### config.mk
export PLATFORM = ihp-sg13g2
export DESIGN_NAME = pipeline_chain
export DESIGN_NICKNAME = d
export VERILOG_FILES = /design/src/rtl/pipeline_chain.sv
export SDC_FILE = /design/constraint.sdc
export NUM_CORES = 1
export LEC_CHECK = 0
export BUFFER_PORTS_ARGS = -buffer_cell sg13g2_buf_2
export CORE_UTILIZATION = 45
export DETAILED_ROUTE_END_ITERATION = 7
export GPL_ROUTABILITY_DRIVEN = 0
export MAX_ROUTING_LAYER = Metal4
export PLACE_DENSITY = 0.66
export SLEW_MARGIN = 20
export SYNTH_ARGS = -nofsm -noshare
export SYNTH_HDL_FRONTEND = slang
export SYNTH_SLANG_ARGS = --single-unit
### constraint.sdc
create_clock -name CLK -period 2.4 [get_ports CLK]
set_clock_uncertainty 0.15 [all_clocks]
set_input_delay 0.12 -clock CLK [delete_from_list [all_inputs] [get_ports CLK]]
set_output_delay 0.12 -clock CLK [all_outputs]
set_load 0.005 [all_outputs]
### src/rtl/pipeline_chain.sv
// pipeline_chain: parametrised stage-latch chain with per-stage valid bits,
// stall, flush and bubble collapsing under a valid/ready handshake.
// Optional build macro PIPELINE_CHAIN_SKID_EN adds a one-entry skid register
// ahead of stage 0, which makes in_ready a registered signal.
// When the skid register is full it feeds stage 0 ahead of in_data. A flush[0]
// empties it, and an input offered in that same cycle is discarded.
module pipeline_chain #(
   parameter int  WIDTH  = 32,
   parameter int  STAGES = 4,
   parameter int  CNTW   = 16,
   localparam int OCCW   = $clog2(STAGES + 1)
) (
   input  logic              CLK,
   input  logic              nRST,
   input  logic              in_valid,
   input  logic [WIDTH-1:0]  in_data,
   output logic              in_ready,
   input  logic [STAGES-1:0] stall,
   input  logic [STAGES-1:0] flush,
   output logic              out_valid,
   output logic [WIDTH-1:0]  out_data,
   input  logic              out_ready,
   output logic [STAGES-1:0] stage_valid,
   output logic [OCCW-1:0]   occupancy,
   output logic [CNTW-1:0]   killed_count
);

   // Wide enough for every stage plus the skid entry dying in one cycle.
   localparam int KW = $clog2(STAGES + 2);

   logic [STAGES-1:0] valid_q;
   logic [STAGES-1:0] valid_d;
   logic [WIDTH-1:0]  data_q  [STAGES];
   logic [WIDTH-1:0]  data_d  [STAGES];
   logic [WIDTH-1:0]  up_data [STAGES];
   logic [STAGES:0]   accept;
   logic [STAGES-1:0] advance;
   logic [STAGES-1:0] load;
   logic              src_valid;
   logic [WIDTH-1:0]  src_data;
   logic              skid_kill;
   logic [KW-1:0]     kill_n;
   logic [OCCW-1:0]   occ_d;
   logic [CNTW:0]     kill_sum;

   // Ready chain: walks from the output end back to stage 0, so the ready path
   // is combinational from out_ready through every stage. Flush and stall both
   // block acceptance; an empty unstalled stage accepts even behind a held stage.
   always_comb begin
      // NOTE: every combinational output gets a default first so no path can infer a latch.
      accept         = '0;
      advance        = '0;
      load           = '0;
      accept[STAGES] = out_ready;
      for (int i = STAGES - 1; i >= 0; i--) begin
         advance[i] = valid_q[i] & ~stall[i] & ~flush[i] & accept[i+1];
         accept[i]  = ~flush[i] & ~stall[i] & (~valid_q[i] | advance[i]);
      end
      // A stage only receives an entry its upstream neighbour actually releases,
      // so a flushed or stalled upstream stage delivers nothing.
      load[0] = accept[0] & src_valid;
      for (int i = 1; i < STAGES; i++) begin
         load[i] = advance[i-1];
      end
   end

`ifdef PIPELINE_CHAIN_SKID_EN
   logic             skid_valid;
   logic [WIDTH-1:0] skid_data;

   assign src_valid = skid_valid | in_valid;
   assign src_data  = skid_valid ? skid_data : in_data;
   assign in_ready  = ~skid_valid;
   assign skid_kill = skid_valid & flush[0];

   // Skid register: catches an offer stage 0 cannot take and drains into stage 0 first.
   always_ff @(posedge CLK or negedge nRST) begin
      if (!nRST) begin
         skid_valid <= 1'b0;
         skid_data  <= '0;
      end else if (flush[0]) begin
         skid_valid <= 1'b0;
         skid_data  <= '0;
      end else if (skid_valid) begin
         if (accept[0]) begin
            skid_valid <= 1'b0;
         end
      end else if (in_valid && !accept[0]) begin
         skid_valid <= 1'b1;
         skid_data  <= in_data;
      end
   end
`else
   assign src_valid = in_valid;
   assign src_data  = in_data;
   assign in_ready  = accept[0];
   assign skid_kill = 1'b0;
`endif

   // Next-state per stage, priority flush > stall > load.
   always_comb begin
      valid_d    = valid_q;
      data_d     = data_q;
      up_data[0] = src_data;
      for (int i = 1; i < STAGES; i++) begin
         up_data[i] = data_q[i-1];
      end
      for (int i = 0; i < STAGES; i++) begin
         if (flush[i]) begin
            valid_d[i] = 1'b0;
            data_d[i]  = '0;
         end else if (accept[i]) begin
            // Stall leaves accept low, so a stalled stage falls through and holds.
            valid_d[i] = load[i];
            if (load[i]) begin
               data_d[i] = up_data[i];
            end
         end
      end
   end

   // Occupancy and killed-entry tallies for this cycle.
   always_comb begin
      kill_n = KW'(skid_kill);
      occ_d  = '0;
      for (int i = 0; i < STAGES; i++) begin
         kill_n = kill_n + KW'(flush[i] & valid_q[i]);
         occ_d  = occ_d + OCCW'(valid_d[i]);
      end
      kill_sum = {1'b0, killed_count} + (CNTW + 1)'(kill_n);
   end

   // Stage registers and status counters.
   always_ff @(posedge CLK or negedge nRST) begin
      if (!nRST) begin
         valid_q <= '0;
         // NOTE: payloads are reset too; a cleared stage must read as the all-zero NOP.
         for (int i = 0; i < STAGES; i++) begin
            data_q[i] <= '0;
         end
         occupancy    <= '0;
         killed_count <= '0;
      end else begin
         // NOTE: non-blocking so every stage samples its neighbour's pre-edge value.
         valid_q      <= valid_d;
         data_q       <= data_d;
         occupancy    <= occ_d;
         killed_count <= kill_sum[CNTW] ? '1 : kill_sum[CNTW-1:0];
      end
   end

   assign out_valid   = valid_q[STAGES-1];
   assign out_data    = data_q[STAGES-1];
   assign stage_valid = valid_q;

endmodule

==> impl_metrics.prom, run 1 <==
# TYPE chip_impl_metric gauge
chip_impl_metric{name="drtAntennaViolNets",unit=""} 0
chip_impl_info{name="cell_family_with_the_largest_share_of_critical_path_delay",value="compound AO/OA/AOI/OAI gates"} 1
chip_impl_metric{name="worst_ir_drop_vdd",unit="V"} 0.0233
chip_impl_info{name="failed_checks",value="fanout limit"} 1
chip_impl_metric{name="drt-total-wl",unit="µm"} 22600
chip_impl_info{name="synth_top_area_cell",value="sg13g2_dfrbpq_1"} 1
chip_impl_metric{name="cts_repair_resize_count",unit=""} 0
chip_impl_metric{name="synth.yosys.seq_area_share",unit="%"} 58.8
chip_impl_metric{name="htree_levels",unit=""} 5
chip_impl_info{name="top_layer_used",value="Metal4"} 1
chip_impl_metric{name="post-cts-setup-buffer-count",unit=""} 0
chip_impl_metric{name="filler_cells",unit=""} 1438
chip_impl_metric{name="power_switching_share",unit="%"} 15.3
chip_impl_metric{name="vias",unit=""} 5421
chip_impl_metric{name="synth.area.mux_share",unit="%"} 0.865
chip_impl_metric{name="post-route-util",unit="%"} 58.2
chip_impl_metric{name="drv.max_cap_violation_count",unit=""} 0
chip_impl_metric{name="port_buffers",unit=""} 100
chip_impl_metric{name="cpPeakStageDelay",unit="ns"} 0.29
chip_impl_metric{name="seq_area",unit="µm²"} 7400
chip_impl_metric{name="grt.total_usage",unit="%"} 10.3
chip_impl_info{name="rsz0062_at_grt",value="false"} 1
chip_impl_metric{name="total_of_endpoints_with_negative_setup_slack_in_the_final_report",unit=""} 0
chip_impl_info{name="synth.area.top_cells",value="sg13g2_dfrbpq_1 59%, sg13g2_nand2_1 8.4%, sg13g2_o21ai_1 7.5%"} 1
chip_impl_metric{name="n_antenna_cell",unit=""} 0
chip_impl_info{name="largest_family_of_logic_cells_by_synthesized_area",value="simple AND/OR/NAND/NOR gates"} 1
chip_impl_metric{name="layout.cells.non_filler",unit=""} 940
chip_impl_metric{name="globalRouteOverflowTotal",unit=""} 0
chip_impl_metric{name="drc",unit=""} 0
chip_impl_info{name="critPathLaunch",value="stage_valid[2]$_DFF_PN0_"} 1
chip_impl_metric{name="holdWs",unit="ns"} 0.0110
chip_impl_metric{name="fp.coreArea",unit="µm²"} 27100
chip_impl_metric{name="setup.reg_to_reg.worst_slack",unit="ns"} 0.43
chip_impl_metric{name="power.density",unit="nW/µm²"} 422
chip_impl_metric{name="crit_fanout",unit=""} 7
chip_impl_metric{name="max_freq",unit="GHz"} 0.453
chip_impl_metric{name="fraction_of_post_synthesis_cell_area_in_the_top_cell_type_by_area",unit="%"} 58.8
chip_impl_info{name="ctsRootBufferMaster",value="sg13g2_buf_8"} 1
chip_impl_metric{name="required",unit="ns"} 2.13
chip_impl_metric{name="compound_gate_fraction_of_synth_area",unit="%"} 12.6
chip_impl_metric{name="min_period",unit="ns"} 2.21
chip_impl_metric{name="pwr-share-comb",unit="%"} 4.4
chip_impl_info{name="endpoint_of_the_worst_register_to_register_path",value="data_q[98]$_DFFE_PN0P_"} 1
chip_impl_metric{name="dp_cells",unit=""} 834
chip_impl_metric{name="die_width",unit="µm"} 202
chip_impl_info{name="regToRegStartpoint",value="stage_valid[2]$_DFF_PN0_"} 1
chip_impl_metric{name="area.growth.synth_to_final",unit="%"} 25.2
chip_impl_metric{name="global_route_wire_length_before_repair",unit="µm"} 35900
chip_impl_metric{name="synth.ff_latch_count",unit=""} 151
chip_impl_metric{name="cts_buffers",unit=""} 49
chip_impl_metric{name="worst_r2r_path_depth",unit=""} 9
chip_impl_metric{name="syn_area_per_cell",unit="µm²"} 17.0
chip_impl_metric{name="share_of_the_synthesized_netlist_area_taken_by_xor_and_xnor_gates",unit="%"} 1.27
chip_impl_info{name="status",value="finished with violations"} 1
chip_impl_metric{name="grt_pass1_vias",unit=""} 5865
chip_impl_metric{name="postSynthCellCount",unit=""} 739
chip_impl_metric{name="metal3_routed_wirelength",unit="µm"} 11000
chip_impl_info{name="post-synth-top-count-cell",value="sg13g2_dfrbpq_1"} 1
chip_impl_metric{name="worstSkewPairLatency",unit="ns"} 0.38
chip_impl_metric{name="detail_route.iter0.violations",unit=""} 228
chip_impl_metric{name="seq_power_share",unit="%"} 53.1
chip_impl_info{name="crit_slowest_cell",value="sg13g2_o21ai_1"} 1
chip_impl_metric{name="cts.clk_slew.worst_paths",unit="ns"} 0.03
chip_impl_metric{name="drt-vias-per-instance",unit=""} 5.77
chip_impl_metric{name="critical_path_buf_inv_count",unit=""} 3
chip_impl_metric{name="drtPass1Iterations",unit=""} 4
chip_impl_info{name="hold_path_startpoint",value="in_valid"} 1
chip_impl_info{name="synth_commonest_cells",value="151 x sg13g2_dfrbpq_1, 145 x sg13g2_nand2_1, 104 x sg13g2_o21ai_1, 100 x sg13g2_nand2b_1, 76 x sg13g2_buf_1"} 1
chip_impl_metric{name="num_tap_cells",unit=""} 0
chip_impl_metric{name="worst-slew-pin-transition",unit="ns"} 0.459
chip_impl_metric{name="yosys_synthesis_warning_count",unit=""} 1
chip_impl_info{name="worst_hold_class",value="in2reg"} 1
chip_impl_metric{name="start_util",unit="%"} 46.5
chip_impl_info{name="timing.critical_path.to_type",value="output pin"} 1
chip_impl_info{name="crit_path_start_kind",value="register"} 1
chip_impl_metric{name="clock_path_buffers",unit=""} 3
chip_impl_metric{name="power.share.clock",unit="%"} 42.6
chip_impl_metric{name="syn_area",unit="µm²"} 12600
chip_impl_metric{name="top_level_ports",unit=""} 101
chip_impl_metric{name="avgRoutedWirePerCell",unit="µm"} 24.0
chip_impl_metric{name="post_dp_hpwl",unit="µm"} 16800
chip_impl_metric{name="floorplan.rows",unit=""} 43
chip_impl_metric{name="die_h",unit="µm"} 202
chip_impl_metric{name="report.final.hold_viol_count",unit=""} 0
chip_impl_metric{name="max-slew-margin-rel",unit="%"} 81.7
chip_impl_metric{name="ratio_of_cells_with_drive_above_1_in_the_final_layout",unit="%"} 16.6
chip_impl_metric{name="report.final.slew_viol_count",unit=""} 0
chip_impl_metric{name="antenna_found_initial",unit=""} 0
chip_impl_metric{name="metal4_wirelength",unit="µm"} 109
chip_impl_metric{name="wl_metal2",unit="µm"} 11500
chip_impl_metric{name="multi_input_area",unit="µm²"} 4470
chip_impl_metric{name="internal_power",unit="µW"} 5640
chip_impl_info{name="setup.worst_path.end",value="in_ready"} 1
chip_impl_metric{name="nNetsFinal",unit=""} 977
chip_impl_metric{name="die_area",unit="µm²"} 40900
chip_impl_info{name="tritoncts",value="built"} 1
chip_impl_metric{name="power.net_switching",unit="µW"} 1020
chip_impl_metric{name="clock_sink_count",unit=""} 151
chip_impl_metric{name="final.period_utilization",unit="%"} 92.0
chip_impl_metric{name="path_depth",unit=""} 8
chip_impl_metric{name="p_leak",unit="µW"} 0.812
chip_impl_metric{name="synth_cell_types",unit=""} 28
chip_impl_metric{name="report.power.total",unit="µW"} 6660
chip_impl_metric{name="pin_count_of_the_biggest_net_entering_global_routing",unit=""} 17
chip_impl_info{name="path_cells",value="nand2b_1 -> or4_1 -> a21o_1 -> a21oi_1 -> o21ai_1 -> buf_1 -> inv_1 -> buf_2"} 1
chip_impl_info{name="ys_dominant_reg_cell",value="sg13g2_dfrbpq_1"} 1
chip_impl_metric{name="synth-simple-area-share",unit="%"} 20.8
chip_impl_metric{name="setup_total_negative_slack",unit="ns"} 0
chip_impl_metric{name="arrival_time_at_the_worst_endpoint",unit="ns"} 1.94
chip_impl_info{name="setup.worst_path.class",value="reg2out"} 1
chip_impl_metric{name="syn_nets",unit=""} 783
chip_impl_metric{name="pins_over_their_fanout_limit",unit=""} 1
[power groups by stage]
stage / Clock, µW / Combinational, µW / Sequential [µW]
6_report: 2830 / 290 / 3530
5_1_grt: 2990 / 320 / 3540
4_1_cts: 2860 / 292 / 3530
3_5_place_dp: 0 / 244 / 3560
3_3_place_gp: 0 / 240 / 3560
2_1_floorplan: 0 / 125 / 3550
[layer usage]
metal,GRT usage (%),up-vias
Metal3,12.8,37
Metal5,-,-
Metal2,17.2,2480
Metal1,-,2904
Metal4,0,0
[stage by stage]
step,cell area (µm²),setup slack (ns)
2_1_floorplan,12600,0.794
3_3_place_gp,13400,0.562
3_5_place_dp,13400,0.455
4_1_cts,15700,0.195
5_1_grt,15800,0.0503
6_report,15800,0.193
[worst reg2reg max path: stages, from the launching register on]
cell	delay (ns)
sg13g2_dfrbpq_1	0.25
sg13g2_nand2b_1	0.13
sg13g2_or4_1	0.24
sg13g2_a21o_1	0.14
sg13g2_a21oi_1	0.23
sg13g2_o21ai_1	0.29
sg13g2_buf_4	0.16
sg13g2_buf_2	0.11
sg13g2_nor2_1	0.09
sg13g2_a21o_1	0.08
[registers in the layout, indices dropped and copies added, names as in the netlist]
| name | cells |
|---|---|
| data_q | 96 |
| occupancy | 3 |
| stage_valid | 4 |
| out_data | 32 |
| killed_count | 16 |
[cells by family (layout without fill, tap and decap cells)]
| kind of cell | Yosys count | count (layout) |
|---|---|---|
| flip-flops | 151 | 151 |
| AND/OR/NAND/NOR | 319 | 319 |
| multiplexers | 6 | 6 |
| AO/OA/AOI/OAI | 158 | 158 |
| XOR/XNOR | 11 | 11 |
| buffers and inverters | 94 | 295 |
[worst min-delay path by stage]
stage,cells past startpoint,end,slack (ns)
2_1_floorplan,0,data_q[100]$_DFFE_PN0P_,0.07
5_1_grt,5,occupancy[0]$_DFF_PN0_,0.01
6_report,5,data_q[117]$_DFFE_PN0P_,0.01
3_5_place_dp,2,out_data[31]$_DFFE_PN0P_,0.13
4_1_cts,5,data_q[117]$_DFFE_PN0P_,0.001
3_3_place_gp,2,data_q[76]$_DFFE_PN0P_,0.12
[cell type report]
cell class	count	share of cell area, %
inverters	8	0.276
multi-input cells	494	28.4
repair buffers	229	14.6
clock inverters	9	0.311
clock buffers	49	9.54
flip-flops and latches	151	46.9
[layout by cell type, fill, tap and decap left out, drive strengths merged, types with 6 or more instances in the layout]
master / instances
nand2: 146
a21oi: 12
a21o: 36
dfrbpq: 151
xnor2: 9
o21ai: 104
nand3: 6
dlygate4sd3: 48
mux2: 6
nor2: 38
nand2b: 100
inv: 17
buf: 230
[what timing repair did]
action	CTS	global route
hold endpoints to repair	42	2
setup endpoints to repair	0	0
hold buffers	47	1
(Power assumes the default switching activity.)
==> inputs of run 2 (changes only) <==
--- a/config.mk
+++ b/config.mk
@@ -5,6 +5,7 @@
 export SDC_FILE = /design/constraint.sdc
 export NUM_CORES = 1
 export LEC_CHECK = 0
+export ABC_AREA = 1
 export BUFFER_PORTS_ARGS = -buffer_cell sg13g2_buf_2
 export CORE_UTILIZATION = 45
 export DETAILED_ROUTE_END_ITERATION = 7
==> impl_metrics.prom, run 2 <==
# TYPE chip_impl_metric gauge
chip_impl_metric{name="syn_area_per_cell",unit="µm²"} 17.3
chip_impl_metric{name="cts.clk_slew.worst_paths",unit="ns"} 0.03
chip_impl_metric{name="worstSkewPairLatency",unit="ns"} 0.36
chip_impl_metric{name="report.final.slew_viol_count",unit=""} 0
chip_impl_metric{name="vias",unit=""} 4717
chip_impl_info{name="crit_top_cell",value="sg13g2_nor3_2"} 1
chip_impl_metric{name="floorplan.rows",unit=""} 41
chip_impl_metric{name="pins_over_their_fanout_limit",unit=""} 1
chip_impl_info{name="most-common-layout-cells",value="150 x sg13g2_dfrbpq_1, 147 x sg13g2_nand2_1, 135 x sg13g2_o21ai_1, 111 x sg13g2_inv_1, 104 x sg13g2_buf_2"} 1
chip_impl_metric{name="critical_path_buf_inv_count",unit=""} 3
chip_impl_metric{name="p_leak",unit="µW"} 0.729
chip_impl_metric{name="filler_cells",unit=""} 1264
chip_impl_info{name="synth_top_area_cell",value="sg13g2_dfrbpq_1"} 1
chip_impl_metric{name="clock_sink_count",unit=""} 151
chip_impl_metric{name="port_buffers",unit=""} 100
chip_impl_metric{name="fp.coreArea",unit="µm²"} 24800
chip_impl_metric{name="cts_buffers",unit=""} 49
chip_impl_metric{name="drtAntennaViolNets",unit=""} 0
chip_impl_metric{name="max_freq",unit="GHz"} 0.434
chip_impl_metric{name="drt-vias-per-instance",unit=""} 5.31
chip_impl_metric{name="die_area",unit="µm²"} 38100
chip_impl_metric{name="postPlaceCellArea",unit="µm²"} 12400
chip_impl_metric{name="syn_area",unit="µm²"} 11500
chip_impl_metric{name="grt.total_usage",unit="%"} 9.71
chip_impl_metric{name="drtPass1Iterations",unit=""} 4
chip_impl_metric{name="htree_levels",unit=""} 5
chip_impl_info{name="status",value="finished with violations"} 1
chip_impl_metric{name="layout_setup_ws",unit="ns"} 0.0971
chip_impl_metric{name="worst_ir_drop_vdd",unit="V"} 0.0111
chip_impl_metric{name="fraction_of_post_synthesis_cell_area_in_the_top_cell_type_by_area",unit="%"} 64.1
chip_impl_metric{name="synth_cell_types",unit=""} 25
chip_impl_metric{name="die_h",unit="µm"} 195
chip_impl_metric{name="crit_fanout",unit=""} 8
chip_impl_info{name="tritoncts",value="built"} 1
chip_impl_metric{name="detail_route.iter0.violations",unit=""} 251
chip_impl_metric{name="pin_count_of_the_biggest_net_entering_global_routing",unit=""} 17
chip_impl_metric{name="required",unit="ns"} 2.49
chip_impl_metric{name="post_dp_hpwl",unit="µm"} 14700
chip_impl_metric{name="synth.yosys.seq_area_share",unit="%"} 64.1
chip_impl_info{name="crit_slowest_cell",value="sg13g2_dfrbpq_1"} 1
chip_impl_metric{name="global_route_wire_length_before_repair",unit="µm"} 31600
chip_impl_info{name="layout_commonest_cell",value="sg13g2_dfrbpq_1"} 1
chip_impl_metric{name="report.final.hold_viol_count",unit=""} 0
chip_impl_metric{name="start_util",unit="%"} 46.6
chip_impl_metric{name="setup.reg_to_reg.worst_slack",unit="ns"} 0.1
chip_impl_metric{name="final.period_utilization",unit="%"} 96.0
chip_impl_metric{name="multi_input_area",unit="µm²"} 3080
chip_impl_metric{name="top_level_ports",unit=""} 101
chip_impl_metric{name="drt-total-wl",unit="µm"} 19800
chip_impl_metric{name="grt_pass1_vias",unit=""} 4942
chip_impl_info{name="failed_checks",value="fanout limit"} 1
chip_impl_metric{name="total_of_endpoints_with_negative_setup_slack_in_the_final_report",unit=""} 0
chip_impl_info{name="max_flop_register",value="data_q"} 1
chip_impl_metric{name="seq_area",unit="µm²"} 7400
chip_impl_metric{name="globalRouteOverflowTotal",unit=""} 0
chip_impl_metric{name="max-slew-margin-rel",unit="%"} 87.3
chip_impl_metric{name="drv.max_cap_violation_count",unit=""} 0
chip_impl_info{name="timing.critical_path.to_type",value="register"} 1
chip_impl_metric{name="arrival_time_at_the_worst_endpoint",unit="ns"} 2.39
chip_impl_metric{name="synth.ff_latch_count",unit=""} 151
chip_impl_info{name="synth_commonest_cells",value="151 x sg13g2_dfrbpq_1, 147 x sg13g2_nand2_1, 135 x sg13g2_o21ai_1, 102 x sg13g2_inv_1, 51 x sg13g2_buf_1"} 1
chip_impl_metric{name="nNetsFinal",unit=""} 925
chip_impl_info{name="cell_family_with_the_largest_share_of_critical_path_delay",value="simple AND/OR/NAND/NOR gates"} 1
chip_impl_info{name="worst_hold_class",value="in2reg"} 1
chip_impl_metric{name="postSynthCellCount",unit=""} 666
chip_impl_info{name="crit_path_start_kind",value="register"} 1
chip_impl_metric{name="cpPeakStageDelay",unit="ns"} 0.22
chip_impl_metric{name="power.density",unit="nW/µm²"} 448
chip_impl_metric{name="worst-slew-pin-transition",unit="ns"} 0.319
chip_impl_metric{name="largest_register_ffs",unit=""} 96
chip_impl_metric{name="die_width",unit="µm"} 195
chip_impl_metric{name="antenna_found_initial",unit=""} 0
chip_impl_metric{name="avgRoutedWirePerCell",unit="µm"} 22.3
chip_impl_metric{name="ratio_of_cells_with_drive_above_1_in_the_final_layout",unit="%"} 20.0
chip_impl_metric{name="min_period",unit="ns"} 2.30
chip_impl_metric{name="drc",unit=""} 0
chip_impl_metric{name="n_antenna_cell",unit=""} 0
chip_impl_metric{name="post-place-ws",unit="ns"} 0.0361
chip_impl_info{name="synth.area.top_cells",value="sg13g2_dfrbpq_1 64%, sg13g2_o21ai_1 11%, sg13g2_nand2_1 9.2%"} 1
chip_impl_metric{name="holdWs",unit="ns"} 0.0523
chip_impl_info{name="setup.worst_path.class",value="reg2reg"} 1
chip_impl_info{name="ctsRootBufferMaster",value="sg13g2_buf_8"} 1
chip_impl_info{name="ys_dominant_reg_cell",value="sg13g2_dfrbpq_1"} 1
chip_impl_metric{name="area.growth.synth_to_final",unit="%"} 28.9
chip_impl_metric{name="clock_path_buffers",unit=""} 3
chip_impl_metric{name="num_tap_cells",unit=""} 0
chip_impl_metric{name="syn_nets",unit=""} 710
chip_impl_metric{name="yosys_synthesis_warning_count",unit=""} 1
chip_impl_metric{name="final_design_area_no_fill",unit="µm²"} 14900
chip_impl_info{name="path_cells",value="nand2_1 -> inv_2 -> a21oi_1 -> xnor2_1 -> nor2b_2 -> nor2b_2 -> nor3_2 -> nand4_1 -> nor3_2 -> nand4_1 -> nor3_2 -> nand3_1 -> buf_1 -> buf_8 -> nand2_2"} 1
chip_impl_info{name="post-synth-top-count-cell",value="sg13g2_dfrbpq_1"} 1
==> run 2: cells by family after synthesis <==
kind of cell	Yosys count	share of synthesized area, %
compound gates	142	11.3
xor+xnor	15	1.89
buf+inv	161	9.14
flops	151	64.1
simple gates	197	13.6
==> run 2: final timing paths <==
check	startpoint	end	depth (start not counted)
max	stage_valid[0]$_DFF_PN0_	killed_count[8]$_DFF_PN0_	15
min	stall[0]	occupancy[2]$_DFF_PN0_	6
max reg2reg	stage_valid[0]$_DFF_PN0_	killed_count[8]$_DFF_PN0_	15
min reg2reg	data_q[89]$_DFFE_PN0P_	data_q[57]$_DFFE_PN0P_	2
max in group asynchronous	nRST	data_q[122]$_DFFE_PN0P_	5
min in group asynchronous	nRST	data_q[98]$_DFFE_PN0P_	3
==> run 2: what timing repair did <==
action                                 CTS  global route
setup buffers                            0             9
endpoints found under the hold margin   65             3
hold buffers                            49             1
setup endpoints to repair                0            29
resized for setup                        0             6
==> run 2: power breakdown <==
part	switching, µW	internal, µW	total, µW
sequential	34.2	3500	3540
clock	831	1980	2820
combinational	156	158	314
==> run 2: worst min-delay path: stages <==
cell and delay (ns):
sg13g2_buf_2 0.05, sg13g2_nor2_1 0.04, sg13g2_nand4_1 0.06, sg13g2_o21ai_1 0.11, sg13g2_nand2_1 0.09, sg13g2_nor2_2 0.05
==> run 2: stage by stage <==
| step | power (µW) | utilization, % | TNS, ns | cells |
|---|---|---|---|---|
| after detailed placement | 3830 | 50.1 | 0 | 771 |
| after floorplan | 3690 | - | 0 | 666 |
| final | 6670 | 60.0 | 0 | 888 |
| after global routing | 6860 | 60.0 | -0.338 | 888 |
| after global placement | 3820 | 50.1 | 0 | 771 |
| after CTS | 6700 | 59.6 | 0 | 878 |
==> run 2: final cells by class <==
class	instances	area share [%]
inverters	103	3.78
flip-flops and latches	151	49.8
repair buffers	222	15.3
clock buffers	49	10.1
clock inverters	9	0.330
multi-input cells	354	20.7
==> run 2: layer usage <==
layer	track usage [%]	wire, µm	vias up
Metal2	18.8	11500	2028
Metal3	9.97	7710	76
Metal4	0.312	608	0
Metal1	-	-	2613
Metal5	-	0	-
